**src/rtl/fifo_read_prefetch.sv**
```systemverilog
// fifo_read_prefetch
//   Read-side prefetcher for an upstream storage FIFO that has a fixed read
//   latency. The block issues read requests ahead of the consumer and holds
//   the returned words in a small output buffer. It uses a credit rule so a
//   returning word always finds a free buffer entry. With the upstream
//   non-empty and the consumer always ready, it delivers one word per cycle.
//
//   Parameters
//     WIDTH    data word width in bits
//     LATENCY  cycles from fifo_rd_en_o to valid fifo_data_i (1..4)
//
//   Ports
//     clk_i         clock, all state updates on the rising edge
//     rst_i         synchronous active-high reset
//     flush_i       synchronous flush (present only with FIFO_PREFETCH_FLUSH_EN)
//     fifo_empty_i  upstream FIFO empty flag
//     fifo_rd_en_o  read request to the upstream FIFO
//     fifo_data_i   upstream read data, valid LATENCY cycles after a request
//     down_valid_o  output word available
//     down_ready_i  consumer accepts the word
//     down_data_o   oldest buffered word
//
//   Build option
//     FIFO_PREFETCH_FLUSH_EN  adds flush_i. A flush discards buffered and
//     in-flight words for one cycle. The upstream FIFO contents are not
//     affected.

module fifo_read_prefetch #(
  parameter int WIDTH   = 8,
  parameter int LATENCY = 1
) (
  input  logic             clk_i,
  input  logic             rst_i,
`ifdef FIFO_PREFETCH_FLUSH_EN
  input  logic             flush_i,
`endif
  input  logic             fifo_empty_i,
  output logic             fifo_rd_en_o,
  input  logic [WIDTH-1:0] fifo_data_i,
  output logic             down_valid_o,
  input  logic             down_ready_i,
  output logic [WIDTH-1:0] down_data_o
);

  localparam int BUF_DEPTH = LATENCY + 1;
  localparam int OCC_W     = $clog2(BUF_DEPTH + 1);
  localparam int INF_W     = $clog2(LATENCY + 1);
  localparam int PTR_W     = $clog2(BUF_DEPTH);
  // inflight + occ is at most 2*LATENCY+1, so one extra bit over OCC_W suffices
  localparam int SUM_W     = OCC_W + 1;

  logic                clr;
  logic [LATENCY-1:0]  vld_q;
  logic [INF_W-1:0]    inflight_q;
  logic [OCC_W-1:0]    occ_q;
  logic [PTR_W-1:0]    wr_ptr_q;
  logic [PTR_W-1:0]    rd_ptr_q;
  logic [WIDTH-1:0]    mem_q [BUF_DEPTH];
  logic                ret;
  logic                pop;
  logic                rd_en;
  logic [SUM_W-1:0]    credit_used;
  logic [SUM_W-1:0]    credit_limit;

`ifdef FIFO_PREFETCH_FLUSH_EN
  assign clr = rst_i | flush_i;
`else
  assign clr = rst_i;
`endif

  function automatic logic [PTR_W-1:0] ptr_inc(input logic [PTR_W-1:0] p);
    if (p == PTR_W'(BUF_DEPTH - 1)) return '0;
    return p + PTR_W'(1);
  endfunction

  always_comb begin
    ret          = vld_q[LATENCY-1];
    // Gated by clr so the buffer is invisible during the clearing cycle.
    down_valid_o = !clr && (occ_q != '0);
    pop          = down_valid_o && down_ready_i;
    // (inflight + occ - pop) < BUF_DEPTH, rearranged to avoid underflow
    credit_used  = SUM_W'(inflight_q) + SUM_W'(occ_q);
    credit_limit = SUM_W'(BUF_DEPTH) + SUM_W'(pop);
    rd_en        = !clr && !fifo_empty_i && (credit_used < credit_limit);
    fifo_rd_en_o = rd_en;
    down_data_o  = mem_q[rd_ptr_q];
  end

  always_ff @(posedge clk_i) begin
    if (clr) begin
      // Clearing the valid stages makes words still in the upstream pipe be
      // ignored when they arrive after the clear.
      vld_q      <= '0;
      inflight_q <= '0;
      occ_q      <= '0;
      wr_ptr_q   <= '0;
      rd_ptr_q   <= '0;
      if (rst_i) begin
        for (int i = 0; i < BUF_DEPTH; i++) mem_q[i] <= '0;
      end
    end else begin
      vld_q <= LATENCY'({vld_q, rd_en});

      case ({rd_en, ret})
        2'b10:   inflight_q <= inflight_q + INF_W'(1);
        2'b01:   inflight_q <= inflight_q - INF_W'(1);
        default: ;
      endcase

      // The credit rule guarantees a free entry whenever ret is set, so the
      // write never lands on the head entry while it is still being offered.
      if (ret) begin
        mem_q[wr_ptr_q] <= fifo_data_i;
        wr_ptr_q        <= ptr_inc(wr_ptr_q);
      end
      if (pop) rd_ptr_q <= ptr_inc(rd_ptr_q);

      case ({ret, pop})
        2'b10:   occ_q <= occ_q + OCC_W'(1);
        2'b01:   occ_q <= occ_q - OCC_W'(1);
        default: ;
      endcase
    end
  end

endmodule
```
**config.mk**
```make
export PLATFORM = ihp-sg13g2
export DESIGN_NAME = fifo_read_prefetch
export DESIGN_NICKNAME = d
export VERILOG_FILES = /design/src/rtl/fifo_read_prefetch.sv
export SDC_FILE = /design/constraint.sdc
export NUM_CORES = 1
export LEC_CHECK = 0
export BUFFER_PORTS_ARGS = -buffer_cell sg13g2_buf_2
export CAP_MARGIN = 20
export CORE_MARGIN = 17
export CORE_UTILIZATION = 45
export DETAILED_ROUTE_END_ITERATION = 6
export HOLD_SLACK_MARGIN = 0.15
export PLACE_DENSITY = 0.68
export SYNTH_ARGS = -nofsm -noshare
export SYNTH_HDL_FRONTEND = slang
export SYNTH_SLANG_ARGS = --single-unit
```
**constraint.sdc**
```tcl
create_clock -name clk_i -period 1 [get_ports clk_i]
set_input_delay 0.2 -clock clk_i [delete_from_list [all_inputs] [get_ports clk_i]]
set_output_delay 0.2 -clock clk_i [all_outputs]
set_load 0.005 [all_outputs]
```
# After elaboration in Yosys (flattened, before gate mapping)
# Memory sizes are Yosys's and may differ from the RTL's. A register that Yosys moved wholly into a read port is not among the register bits.
# Index checks and enable logic that the tools add are counted.
word_totals:
  register_bits: 6
  ramBits: 16
  output_inout_bits: 10
  n_memories: 1
mem_list:
  columns: ["name", "words", "word_bits", "read_ports", "rd_ports_with_merged_regs", "wr", "line_no", "rtl"]
  rows:
  - ["mem_q", 2, 8, 1, 1, 2, "58", "logic [WIDTH-1:0] mem_q [BUF_DEPTH];"]
op_classes:
  addsub: 8
  magnitude_cmp: 1
  n_eq_ne: 4
  mux: 22
  reduce_logical: 10
op_table:
  columns: ["cell", "n"]
  rows:
  - ["$mux 1", 19]
  - ["$mux 8", 1]
  - ["$reduce_or 8->1", 1]
  - ["$reduce_bool 2->1", 3]
  - ["$eq 2x1->1 const B", 2]
  - ["$eq 2x2->1 const B", 2]
  - ["$logic_and 1x1->1", 4]
  - ["$pmux 2 s2", 1]
  - ["$add 1x1->1 const B", 3]
  - ["$add 1x2->3", 1]
  - ["$add 2x1->3 const A", 1]
  - ["$lt 3x3->1", 1]
  - ["$add 2x1->2 const B", 1]
  - ["$logic_not 1->1", 2]
  - ["$pmux 1 s2", 1]
  - ["$sub 2x1->2 const B", 1]
  - ["$sub 1x1->1 const B", 1]

# Longest topological paths before layout
# Gate-level depths: netlist of the first run.
depth:
  ltp_word: 8
  depth_mapped: 5
  mapped_depth_nobuf: 4

# Worst setup path before layout of the first run
# OpenSTA, ideal clock, no wires.
synth_path:
  path_type: "register -> register"
  start: "register occ_q[0]"
  end: "register inflight_q"
  t_arrival_ps: 673
  required_time_ps: 878
  setup_slack_ps: 205
  path_stages_with_launch: 5
  n_path_buf: 0
  period_less_slack_ps: 795
  cell_sequence: "dfrbpq_1 nor2b_2 nor2_2 o21ai_1 mux2_1"
synth_via:
  elab_chain_cells: 8
  elab_cells_between_ends: 11
  cone_classes: "add/sub: 2; order compare: 1; eq/ne: 2; mux: 1; reduce/logical: 5"
synth_lines:
  columns: ["element", "line_no", "rtl"]
  rows:
  - ["start, declared", "55", "logic [OCC_W-1:0] occ_q;"]
  - ["start signal, assigned", "119", "2'b10: occ_q <= occ_q + OCC_W'(1);"]
  - ["start signal, assigned", "120", "2'b01: occ_q <= occ_q - OCC_W'(1);"]
  - ["$reduce_bool 2->1", "79", "down_valid_o = !clr && (occ_q != '0);"]
  - ["$logic_and 1x1->1", "79", null]
  - ["$logic_and 1x1->1", "80", "pop = down_valid_o && down_ready_i;"]
  - ["$add 2x1->3", "83", "credit_limit = SUM_W'(BUF_DEPTH) + SUM_W'(pop);"]
  - ["$lt 3x3->1 (*)", "84", "rd_en = !clr && !fifo_empty_i && (credit_used < credit_limit);"]
  - ["$logic_and 1x1->1 (*)", "84", null]
  - ["$eq 2x1->1 / $eq 2x2->1 (equally long branches)", "104", "case ({rd_en, ret})"]
  - ["$pmux 1 s2 / $reduce_bool 2->1 (equally long branches)", null, null]
  - ["end signal, assigned", "105", "2'b10: inflight_q <= inflight_q + INF_W'(1);"]
  - ["end signal, assigned", "106", "2'b01: inflight_q <= inflight_q - INF_W'(1);"]
  - ["end, declared", "54", "logic [INF_W-1:0] inflight_q;"]
# Every way passes the cells marked *; elsewhere a longest branch is shown, timed or not.
# A chain may end at the register's enable or synchronous reset.

# Worst setup path in the final report of the first run
layout_path:
  start: "register occ_q[0]"
  end: "output fifo_rd_en_o"
layout_via:
  elab_chain_cells: 6
  elab_cells_between_ends: 7
  cone_classes: "add/sub: 2; order compare: 1; reduce/logical: 4"
layout_lines:
  columns: ["element", "line_no", "rtl"]
  rows:
  - ["$reduce_bool 2->1", "79", null]
  - ["$logic_and 1x1->1", "79", null]
  - ["$logic_and 1x1->1", "80", null]
  - ["$add 2x1->3", "83", null]
  - ["$lt 3x3->1 (*)", "84", null]
  - ["$logic_and 1x1->1 (*)", "84", null]
  - ["end, declared", "38", "output logic fifo_rd_en_o,"]
# Marks and branches as above.

==> results of run 1 <==
-- kinds of logic after synthesis --
logic type	after synthesis	synth area share (%)
buf+inv	9	3.43
other cells	1	0.361
flops	23	56.0
simple gates	51	20.4
xor+xnor	3	2.17
compound gates	21	9.48
mux	9	8.12
-- stage by stage --
step | worst slack [ps] | instances | TNS (ps) | power, mW | util [%]
2_1_floorplan | 205 | 139 | 0 | 1.41 | -
3_3_place_gp | 123 | 159 | 0 | 1.45 | 55.1
3_5_place_dp | 92.5 | 159 | 0 | 1.46 | 55.1
4_1_cts | -30.3 | 168 | -30.3 | 1.75 | 57.1
5_1_grt | -109 | 168 | -129 | 1.79 | 57.1
6_report | -28.2 | 168 | -28.2 | 1.73 | 57.1
-- layer usage --
layer / share of wire, % / GRT usage [%]
Metal5: 0 / 0
Metal4: 0.44 / 0
Metal3: 42 / 7.05
Metal2: 57 / 12.9
-- worst min path at each step --
stage                     slack (ps)           to
after CTS                        160  mem_q[0][6]
after global routing             160  mem_q[0][1]
after detailed placement         290  mem_q[0][0]
after global placement           290  mem_q[1][5]
final                            170  mem_q[0][6]
after floorplan                  280  mem_q[0][0]
-- layout make-up --
cell class,count,area (um^2),area share (%)
inverters,3,16.3,0.672
tie cells,23,167,6.87
clock inverters,1,5.44,0.224
clock buffers,5,45.4,1.87
multi-input cells,84,807,33.2
repair buffers,29,258,10.6
flip-flops and latches,23,1130,46.5
-- registers in the layout, indices dropped and copies added (netlist names), named ones only --
register    count
occ_q           2
ret             1
mem_q          16
inflight_q      1
rd_ptr_q        1
wr_ptr_q        1
-- synth_stat cells --
cell / count
nand2_1: 33
dfrbpq_1: 23
a21oi_1: 20
mux2_1: 9
nor2_1: 7
buf_1: 4
inv_1: 3
nand2b_1: 2
nor2b_2: 2
xnor2_1: 2
and2_1: 1
and3_1: 1
buf_2: 1
buf_4: 1
nand2b_2: 1
nor2_2: 1
nor2b_1: 1
nor3_1: 1
nor4_1: 1
o21ai_1: 1
tiehi: 1
xor2_1: 1
-- worst register-to-register path: stages, from the launching register on --
cell,delay [ps]
dfrbpq_2,220
nor2b_2,130
nor2_2,50
o21ai_1,110
buf_1,110
mux2_1,160
-- report_power, final --
| part | switching (mW) | total, mW | internal [mW] |
|---|---|---|---|
| combinational | 0.0696 | 0.138 | 0.0681 |
| clock | 0.191 | 0.294 | 0.103 |
| sequential | 0.0176 | 1.30 | 1.28 |
| total | 0.278 | 1.73 | 1.46 |
-- timing repair --
action                                  in CTS  in global routing
endpoints found under the setup margin       9                  5
endpoints found under the hold margin        1                  0
pin swaps                                    2                  0
resized for setup                            2                  0
hold buffers                                 1                  0
setup buffers                                2                  0
==> results.sh, run 1 <==
export IMPL_cts_htree_levels=2
export IMPL_grt_pass1_wl_mm=5.36
export IMPL_drtIter0Drc=42
export IMPL_drv_slew=0
export IMPL_layout_min_cycle_time_ps=1030
export IMPL_drv_cap=0
export IMPL_reg2reg_setup_slack_ps=120
export IMPL_drv_fanout=0
export IMPL_overflow=0
export IMPL_fmax_ghz=0.973
export IMPL_timing_critical_path_buf_inv=2
export IMPL_cts_buffer_depth=2
export IMPL_ys_top_cells_by_area="dfrbpq_1, nand2_1, a21oi_1"
export IMPL_r2r_start="occ_q[0]"
export IMPL_r2r_end="inflight_q"
export IMPL_critPathKind="register to output pin"
export IMPL_arrival_ps=830
export IMPL_p_per_area_nw_per_um2=714
export IMPL_finalCritPeriodShare_pct=103
export IMPL_cp_startpoint="occ_q[0]"
export IMPL_cp_depth=5
export IMPL_cpPeakStageDelay_ps=220
export IMPL_yosysTopAreaCellShare_pct=56.0
export IMPL_clkTransAtPathRegs_ps=70
export IMPL_critical_path_required_ps=800
export IMPL_maxSlewHeadroom_pct=90.3
export IMPL_num_vias=856
export IMPL_dpl_hpwl_mm=2.40
export IMPL_initial_utilization_pct=47.2
export IMPL_first_global_vias=900
export IMPL_drive_gt1_share_pct=19.0
export IMPL_die_w_um=101
export IMPL_synth_area_um2=2010
export IMPL_wl_mm=3.16
export IMPL_boundaryPins=22
export IMPL_rows=17
export IMPL_ant_nets=0
export IMPL_area_delta_synth_final_pct=20.8
export IMPL_dr_wl_metal3_mm=1.33
export IMPL_drc=0
export IMPL_place_congestion=0.473
export IMPL_placed_area_um2=2340
export IMPL_peakVddDrop_v=0.00450
export IMPL_slowest_stage="dfrbpq_2"
export IMPL_hold_violations=0
export IMPL_rsz0062_at_grt="yes"
export IMPL_crit_path_end_kind="output pin"
export IMPL_whs_path_depth=3
export IMPL_cp_endpoint="fifo_rd_en_o"
export IMPL_wl_metal4_um=14
export IMPL_hold_path_class="input pin to register"
export IMPL_fin_nets=181
export IMPL_syn_inst=117
export IMPL_yosys_area_top_type="dfrbpq_1"
export IMPL_tapCellCount=0
export IMPL_ys_seq_area_share_pct=56.0
export IMPL_via_per_inst=5.10
export IMPL_insertion_delay_ps=200
export IMPL_antenna_found_initial=0
export IMPL_worstSetupStartpointType="register"
export IMPL_crit_family="flip-flops"
export IMPL_reg2regPathDepth=5
export IMPL_hold_slack_ps=170
export IMPL_finalSetupViolCount=1
export IMPL_first_pass_iters=2
export IMPL_root_buffer="buf_2"
export IMPL_n_antenna_cell=0
export IMPL_synth_distinct_cells=22
export IMPL_cts_tree="done"
export IMPL_final_setup_skew_ps=10.4
export IMPL_wl_per_cell_um=18.8
export IMPL_portBuffers=21
export IMPL_grt_usage_pct=4.78
export IMPL_yosys_register_bits=23
export IMPL_fin_ws_ps=-28.2
export IMPL_power_leakage_nw=121
export IMPL_crit_path_max_fanout=4
export IMPL_status="complete, but fails checks"
export IMPL_wl_metal2_mm=1.81
export IMPL_cts_buffers_inserted=5
export IMPL_fill_cells=251
export IMPL_grt_max_degree=9
export IMPL_cp_cell_sequence="nor2b_2, nor2_2, o21ai_1, inv_1, buf_2"
export IMPL_tightestPinTransition_ps=243
export IMPL_die_y_um=101
export IMPL_final_area_um2=2430
export IMPL_mostFrequentLayoutCell="nand2_1"
export IMPL_violations="negative setup slack"
export IMPL_clock_sinks=23
export IMPL_mostFrequentLayoutCells="nand2_1, buf_2, tiehi"
export IMPL_synth_warnings=1
export IMPL_synth_area_per_cell_um2=17.2
export IMPL_dieArea_um2=10200
export IMPL_core_um2=4260
export IMPL_hp_start="fifo_data_i[6]"
Power figures use the tool's default switching activity.
==> run 2, diff against run 1 <==
Settings changed: SETUP_SLACK_MARGIN from default to 0.1.
==> results.sh, run 2 (same netlist as run 1, synthesis figures left out) <==
export IMPL_status="complete, but fails checks"
export IMPL_violations="negative setup slack"
export IMPL_mostFrequentLayoutCells="nand2_1, buf_2, tiehi"
export IMPL_r2r_start="occ_q[0]"
export IMPL_totalNegativeSetupSlack_ps=-98.7
export IMPL_cts_buffers_inserted=5
export IMPL_drv_fanout=0
export IMPL_crit_path_end_kind="output pin"
export IMPL_core_um2=4260
export IMPL_mostFrequentLayoutCell="nand2_1"
export IMPL_grt_usage_pct=5.05
export IMPL_antenna_found_initial=0
export IMPL_dpl_hpwl_mm=2.40
export IMPL_die_y_um=101
export IMPL_peakVddDrop_v=0.00478
export IMPL_cpPeakStageDelay_ps=210
export IMPL_finalSetupViolCount=2
export IMPL_wl_mm=3.57
export IMPL_maxSlewHeadroom_pct=90.3
export IMPL_wl_per_cell_um=19.8
export IMPL_p_per_area_nw_per_um2=689
export IMPL_finalCritPeriodShare_pct=106
export IMPL_rsz0062_at_grt="yes"
export IMPL_post_place_ws_ps=92.5
export IMPL_dp_cells=159
export IMPL_cts_htree_levels=2
export IMPL_rows=17
export IMPL_regMostFlops="mem_q"
export IMPL_place_congestion=0.473
export IMPL_largest_register_ffs=16
export IMPL_drive_gt1_share_pct=21.7
export IMPL_hp_start="fifo_data_i[0]"
export IMPL_final_cells=180
export IMPL_ant_nets=0
export IMPL_boundaryPins=22
export IMPL_crit_path_max_fanout=3
export IMPL_hold_violations=0
export IMPL_drv_cap=0
export IMPL_worstSetupStartpointType="register"
export IMPL_first_global_vias=931
export IMPL_placed_area_um2=2340
export IMPL_area_delta_synth_final_pct=27.3
export IMPL_timing_critical_path_buf_inv=2
export IMPL_drtIter0Drc=42
export IMPL_power_mw=1.76
export IMPL_hold_path_class="input pin to register"
export IMPL_initial_utilization_pct=47.2
export IMPL_critical_path_required_ps=800
export IMPL_num_vias=895
export IMPL_arrival_ps=860
export IMPL_cts_tree="done"
export IMPL_tightestPinTransition_ps=244
export IMPL_clkTransAtPathRegs_ps=70
export IMPL_cts_buffer_depth=2
export IMPL_slowest_stage="dfrbpq_2"
export IMPL_fin_ws_ps=-57.9
export IMPL_tapCellCount=0
export IMPL_die_w_um=101
export IMPL_final_area_um2=2560
export IMPL_drv_slew=0
export IMPL_overflow=0
export IMPL_insertion_delay_ps=200
export IMPL_via_per_inst=4.97
export IMPL_grt_pass1_wl_mm=5.66
export IMPL_fmax_ghz=0.945
export IMPL_clock_sinks=23
export IMPL_first_pass_iters=4
export IMPL_reg_top3="mem_q x16, occ_q x2"
export IMPL_final_setup_skew_ps=10.4
export IMPL_portBuffers=21
export IMPL_power_leakage_nw=114
export IMPL_fin_nets=193
export IMPL_cp_startpoint="occ_q[0]"
export IMPL_dieArea_um2=10200
export IMPL_critPathKind="register to output pin"
export IMPL_n_antenna_cell=0
export IMPL_drc=0
export IMPL_cp_cell_sequence="nor2b_2, nor2_2, o21ai_1, inv_1, buf_2"
export IMPL_layout_min_cycle_time_ps=1060
export IMPL_crit_family="flip-flops"
export IMPL_grt_max_degree=9
export IMPL_root_buffer="buf_2"
==> run 2: worst paths after layout <==
check / end / cells past startpoint / slack, ps
worst max-delay path: fifo_rd_en_o / 5 / -60
worst min-delay path: mem_q[0][0] / 3 / 170
worst max register to register: inflight_q / 7 / -40
worst min register to register: mem_q[1][7] / 2 / 310
==> run 2: metrics by stage <==
step	util, %	hold slack [ps]
after floorplan	-	276
after global placement	55.1	286
after detailed placement	55.1	293
after CTS	58.0	158
after global routing	60.1	160
final	60.1	169
==> run 2: repair_timing <==
action                     in CTS  in global routing
hold endpoints to repair        1                  0
setup endpoints to repair       9                 12
pin swaps                       1                  2
resized for setup               3                  7
hold buffers                    1                  0
setup buffers                   7                  7
==> run 2: tightest hold or removal path, cell delays in order <==
cell     delay, ps
buf_2           60
nand2_1         30
a21oi_1         50
==> run 2: final cells by class <==
class                      count  area, um^2
fill                         248        1700
sequential                    23        1130
multi-input combinational     84         827
timing repair buffer          41         365
tie                           23         167
clock buffer                   5        45.4
inverter                       3        16.3
clock inverter                 1        5.44
==> run 2: where the power goes <==
| part | switching [mW] | internal (mW) |
|---|---|---|
| Combinational | 0.0819 | 0.0812 |
| Clock | 0.192 | 0.103 |
| Sequential | 0.0193 | 1.28 |
| Total | 0.293 | 1.47 |
==> run 2: layer usage <==
layer   vias up  GRT usage [%]  wire length (um)
Metal1      503              -                 -
Metal2      384           14.0              2170
Metal3        8           7.19              1370
Metal4        0              0                36
Metal5        -              0                 0
==> run 3, diff against run 2 <==
Settings changed: ABC_AREA from default to 1.
==> results.sh, run 3 <==
export IMPL_worstSetupStartpointType="register"
export IMPL_clkTransAtPathRegs_ps=70
export IMPL_power_mw=2.22
export IMPL_synth_commonest_cells="nand2_1, o21ai_1, dfrbpq_1, inv_1, nor2_1"
export IMPL_rsz0062_at_grt="yes"
export IMPL_insertion_delay_ps=200
export IMPL_synth_area_per_cell_um2=15.0
export IMPL_tightestPinTransition_ps=319
export IMPL_crit_path_end_kind="output pin"
export IMPL_yosys_register_bits=23
export IMPL_yosys_area_top_type="dfrbpq_1"
export IMPL_reg2reg_setup_slack_ps=10
export IMPL_regMostFlops="mem_q"
export IMPL_ys_flop_type="dfrbpq_1"
export IMPL_via_per_inst=4.90
export IMPL_grt_usage_pct=5.06
export IMPL_portBuffers=21
export IMPL_antenna_found_initial=0
export IMPL_p_per_area_nw_per_um2=843
export IMPL_initial_utilization_pct=47.5
export IMPL_first_pass_iters=4
export IMPL_synth_distinct_cells=20
export IMPL_finalSetupViolCount=1
export IMPL_ys_seq_area_share_pct=55.3
export IMPL_critical_path_required_ps=800
export IMPL_maxSlewHeadroom_pct=87.3
export IMPL_die_y_um=101
export IMPL_layout_min_cycle_time_ps=1020
export IMPL_n_antenna_cell=0
export IMPL_totalNegativeSetupSlack_ps=-17.2
export IMPL_first_global_vias=1012
export IMPL_cpPeakStageDelay_ps=220
export IMPL_violations="negative setup slack"
export IMPL_core_um2=4290
export IMPL_finalCritPeriodShare_pct=102
export IMPL_drc=0
export IMPL_hold_violations=0
export IMPL_cts_htree_levels=2
export IMPL_grt_pass1_wl_mm=5.76
export IMPL_final_area_um2=2630
export IMPL_dieArea_um2=10300
export IMPL_critPathKind="register to output pin"
export IMPL_cts_buffer_depth=2
export IMPL_mostFrequentLayoutCell="nand2_1"
export IMPL_synth_most_common_cell="nand2_1"
export IMPL_cts_tree="done"
export IMPL_utilization_pct=61.4
export IMPL_ys_top_cells_by_area="dfrbpq_1, nand2_1, o21ai_1"
export IMPL_boundaryPins=22
export IMPL_yosysTopAreaCellShare_pct=55.3
export IMPL_largest_register_ffs=16
export IMPL_cp_common_cell="nand2_2"
export IMPL_drv_slew=0
export IMPL_wl_per_cell_um=17.2
export IMPL_drive_gt1_share_pct=24.3
export IMPL_root_buffer="buf_2"
export IMPL_dpl_hpwl_mm=2.57
export IMPL_post_place_ws_ps=7.23
export IMPL_slowest_stage="dfrbpq_2"
export IMPL_clock_sinks=23
export IMPL_place_congestion=0.466
export IMPL_num_vias=990
export IMPL_wl_mm=3.47
export IMPL_rows=17
export IMPL_hold_slack_ps=169
export IMPL_area_delta_synth_final_pct=29.2
export IMPL_synth_warnings=1
export IMPL_status="complete, but fails checks"
export IMPL_cp_cell_sequence="buf_8, nand2_2, and3_1, nand2_2, inv_2, buf_2"
export IMPL_power_leakage_nw=113
export IMPL_cts_buffers_inserted=5
export IMPL_placed_area_um2=2400
export IMPL_ant_nets=0
export IMPL_overflow=0
export IMPL_syn_inst=136
export IMPL_fmax_ghz=0.983
export IMPL_hold_path_class="input pin to register"
export IMPL_dp_cells=182
export IMPL_fin_ws_ps=-17.2
export IMPL_reg_top3="mem_q x16, occ_q x2"
export IMPL_synth_area_um2=2040
export IMPL_mostFrequentLayoutCells="nand2_1, buf_2, o21ai_1"
export IMPL_fin_nets=215
export IMPL_tapCellCount=0
export IMPL_drv_cap=0
export IMPL_drtIter0Drc=35
export IMPL_grt_max_degree=9
export IMPL_final_setup_skew_ps=10.9
export IMPL_die_w_um=101
export IMPL_crit_path_max_fanout=3
export IMPL_drv_fanout=0
export IMPL_final_cells=202
export IMPL_peakVddDrop_v=0.00487
export IMPL_arrival_ps=820
## run 3: changes by cell type after synthesis, sizes merged, moves of 4 or more
cell / change
a21oi: -17
nand3: +4
o21ai: +23
nand2: +6
buf: -4
mux2: -9
inv: +21
## run 3: worst paths after layout
| path | start | to | depth (start not counted) |
|---|---|---|---|
| setup / recovery | occ_q[0] | fifo_rd_en_o | 6 |
| hold / removal | fifo_data_i[5] | mem_q[0][5] | 3 |
| setup reg to reg | occ_q[0] | inflight_q | 10 |
| hold reg to reg | mem_q[1][4] | mem_q[1][4] | 2 |
## run 3: kinds of logic after synthesis
family / count (synthesis) / share of synthesized area [%]
compound gates: 28 / 12.6
buf+inv: 26 / 8.55
simple gates: 57 / 22.4
flops: 23 / 55.3
other cells: 1 / 0.356
xor+xnor: 1 / 0.712
## run 3: area by class of cell
type                       count  area (um^2)
sequential                    23         1130
tie                           23          167
fill                         246         1650
multi-input combinational     86          755
clock inverter                 1         5.44
timing repair buffer          40          377
inverter                      24          151
clock buffer                   5         45.4
## run 3: repair_timing
item / 4_1_cts / 5_1_grt
endpoints found under the hold margin: 0 / 1
gates resized for setup: 13 / 7
pin swaps: 4 / 4
setup buffers: 9 / 4
hold buffers: 0 / 1
setup endpoints to repair: 26 / 30
## run 3: report_power, final
part,internal (mW),total [mW],switching [mW]
Clock,0.103,0.291,0.188
Sequential,1.40,1.45,0.0464
Combinational,0.227,0.478,0.251
## run 3: routing by layer
layer / global-route usage (%) / vias up / routed length (um)
Metal5: 0 / - / 0
Metal4: 0 / 0 / 120
Metal3: 7.33 / 20 / 1350
Metal2: 13.8 / 420 / 2010
Metal1: - / 550 / -
## run 3: worst max-delay path: cells and delay by family, from the launching register on
kind,cells,cell delay [ps]
and+or+nand+nor,3,220
buffers and inverters,3,180
DFF,1,220
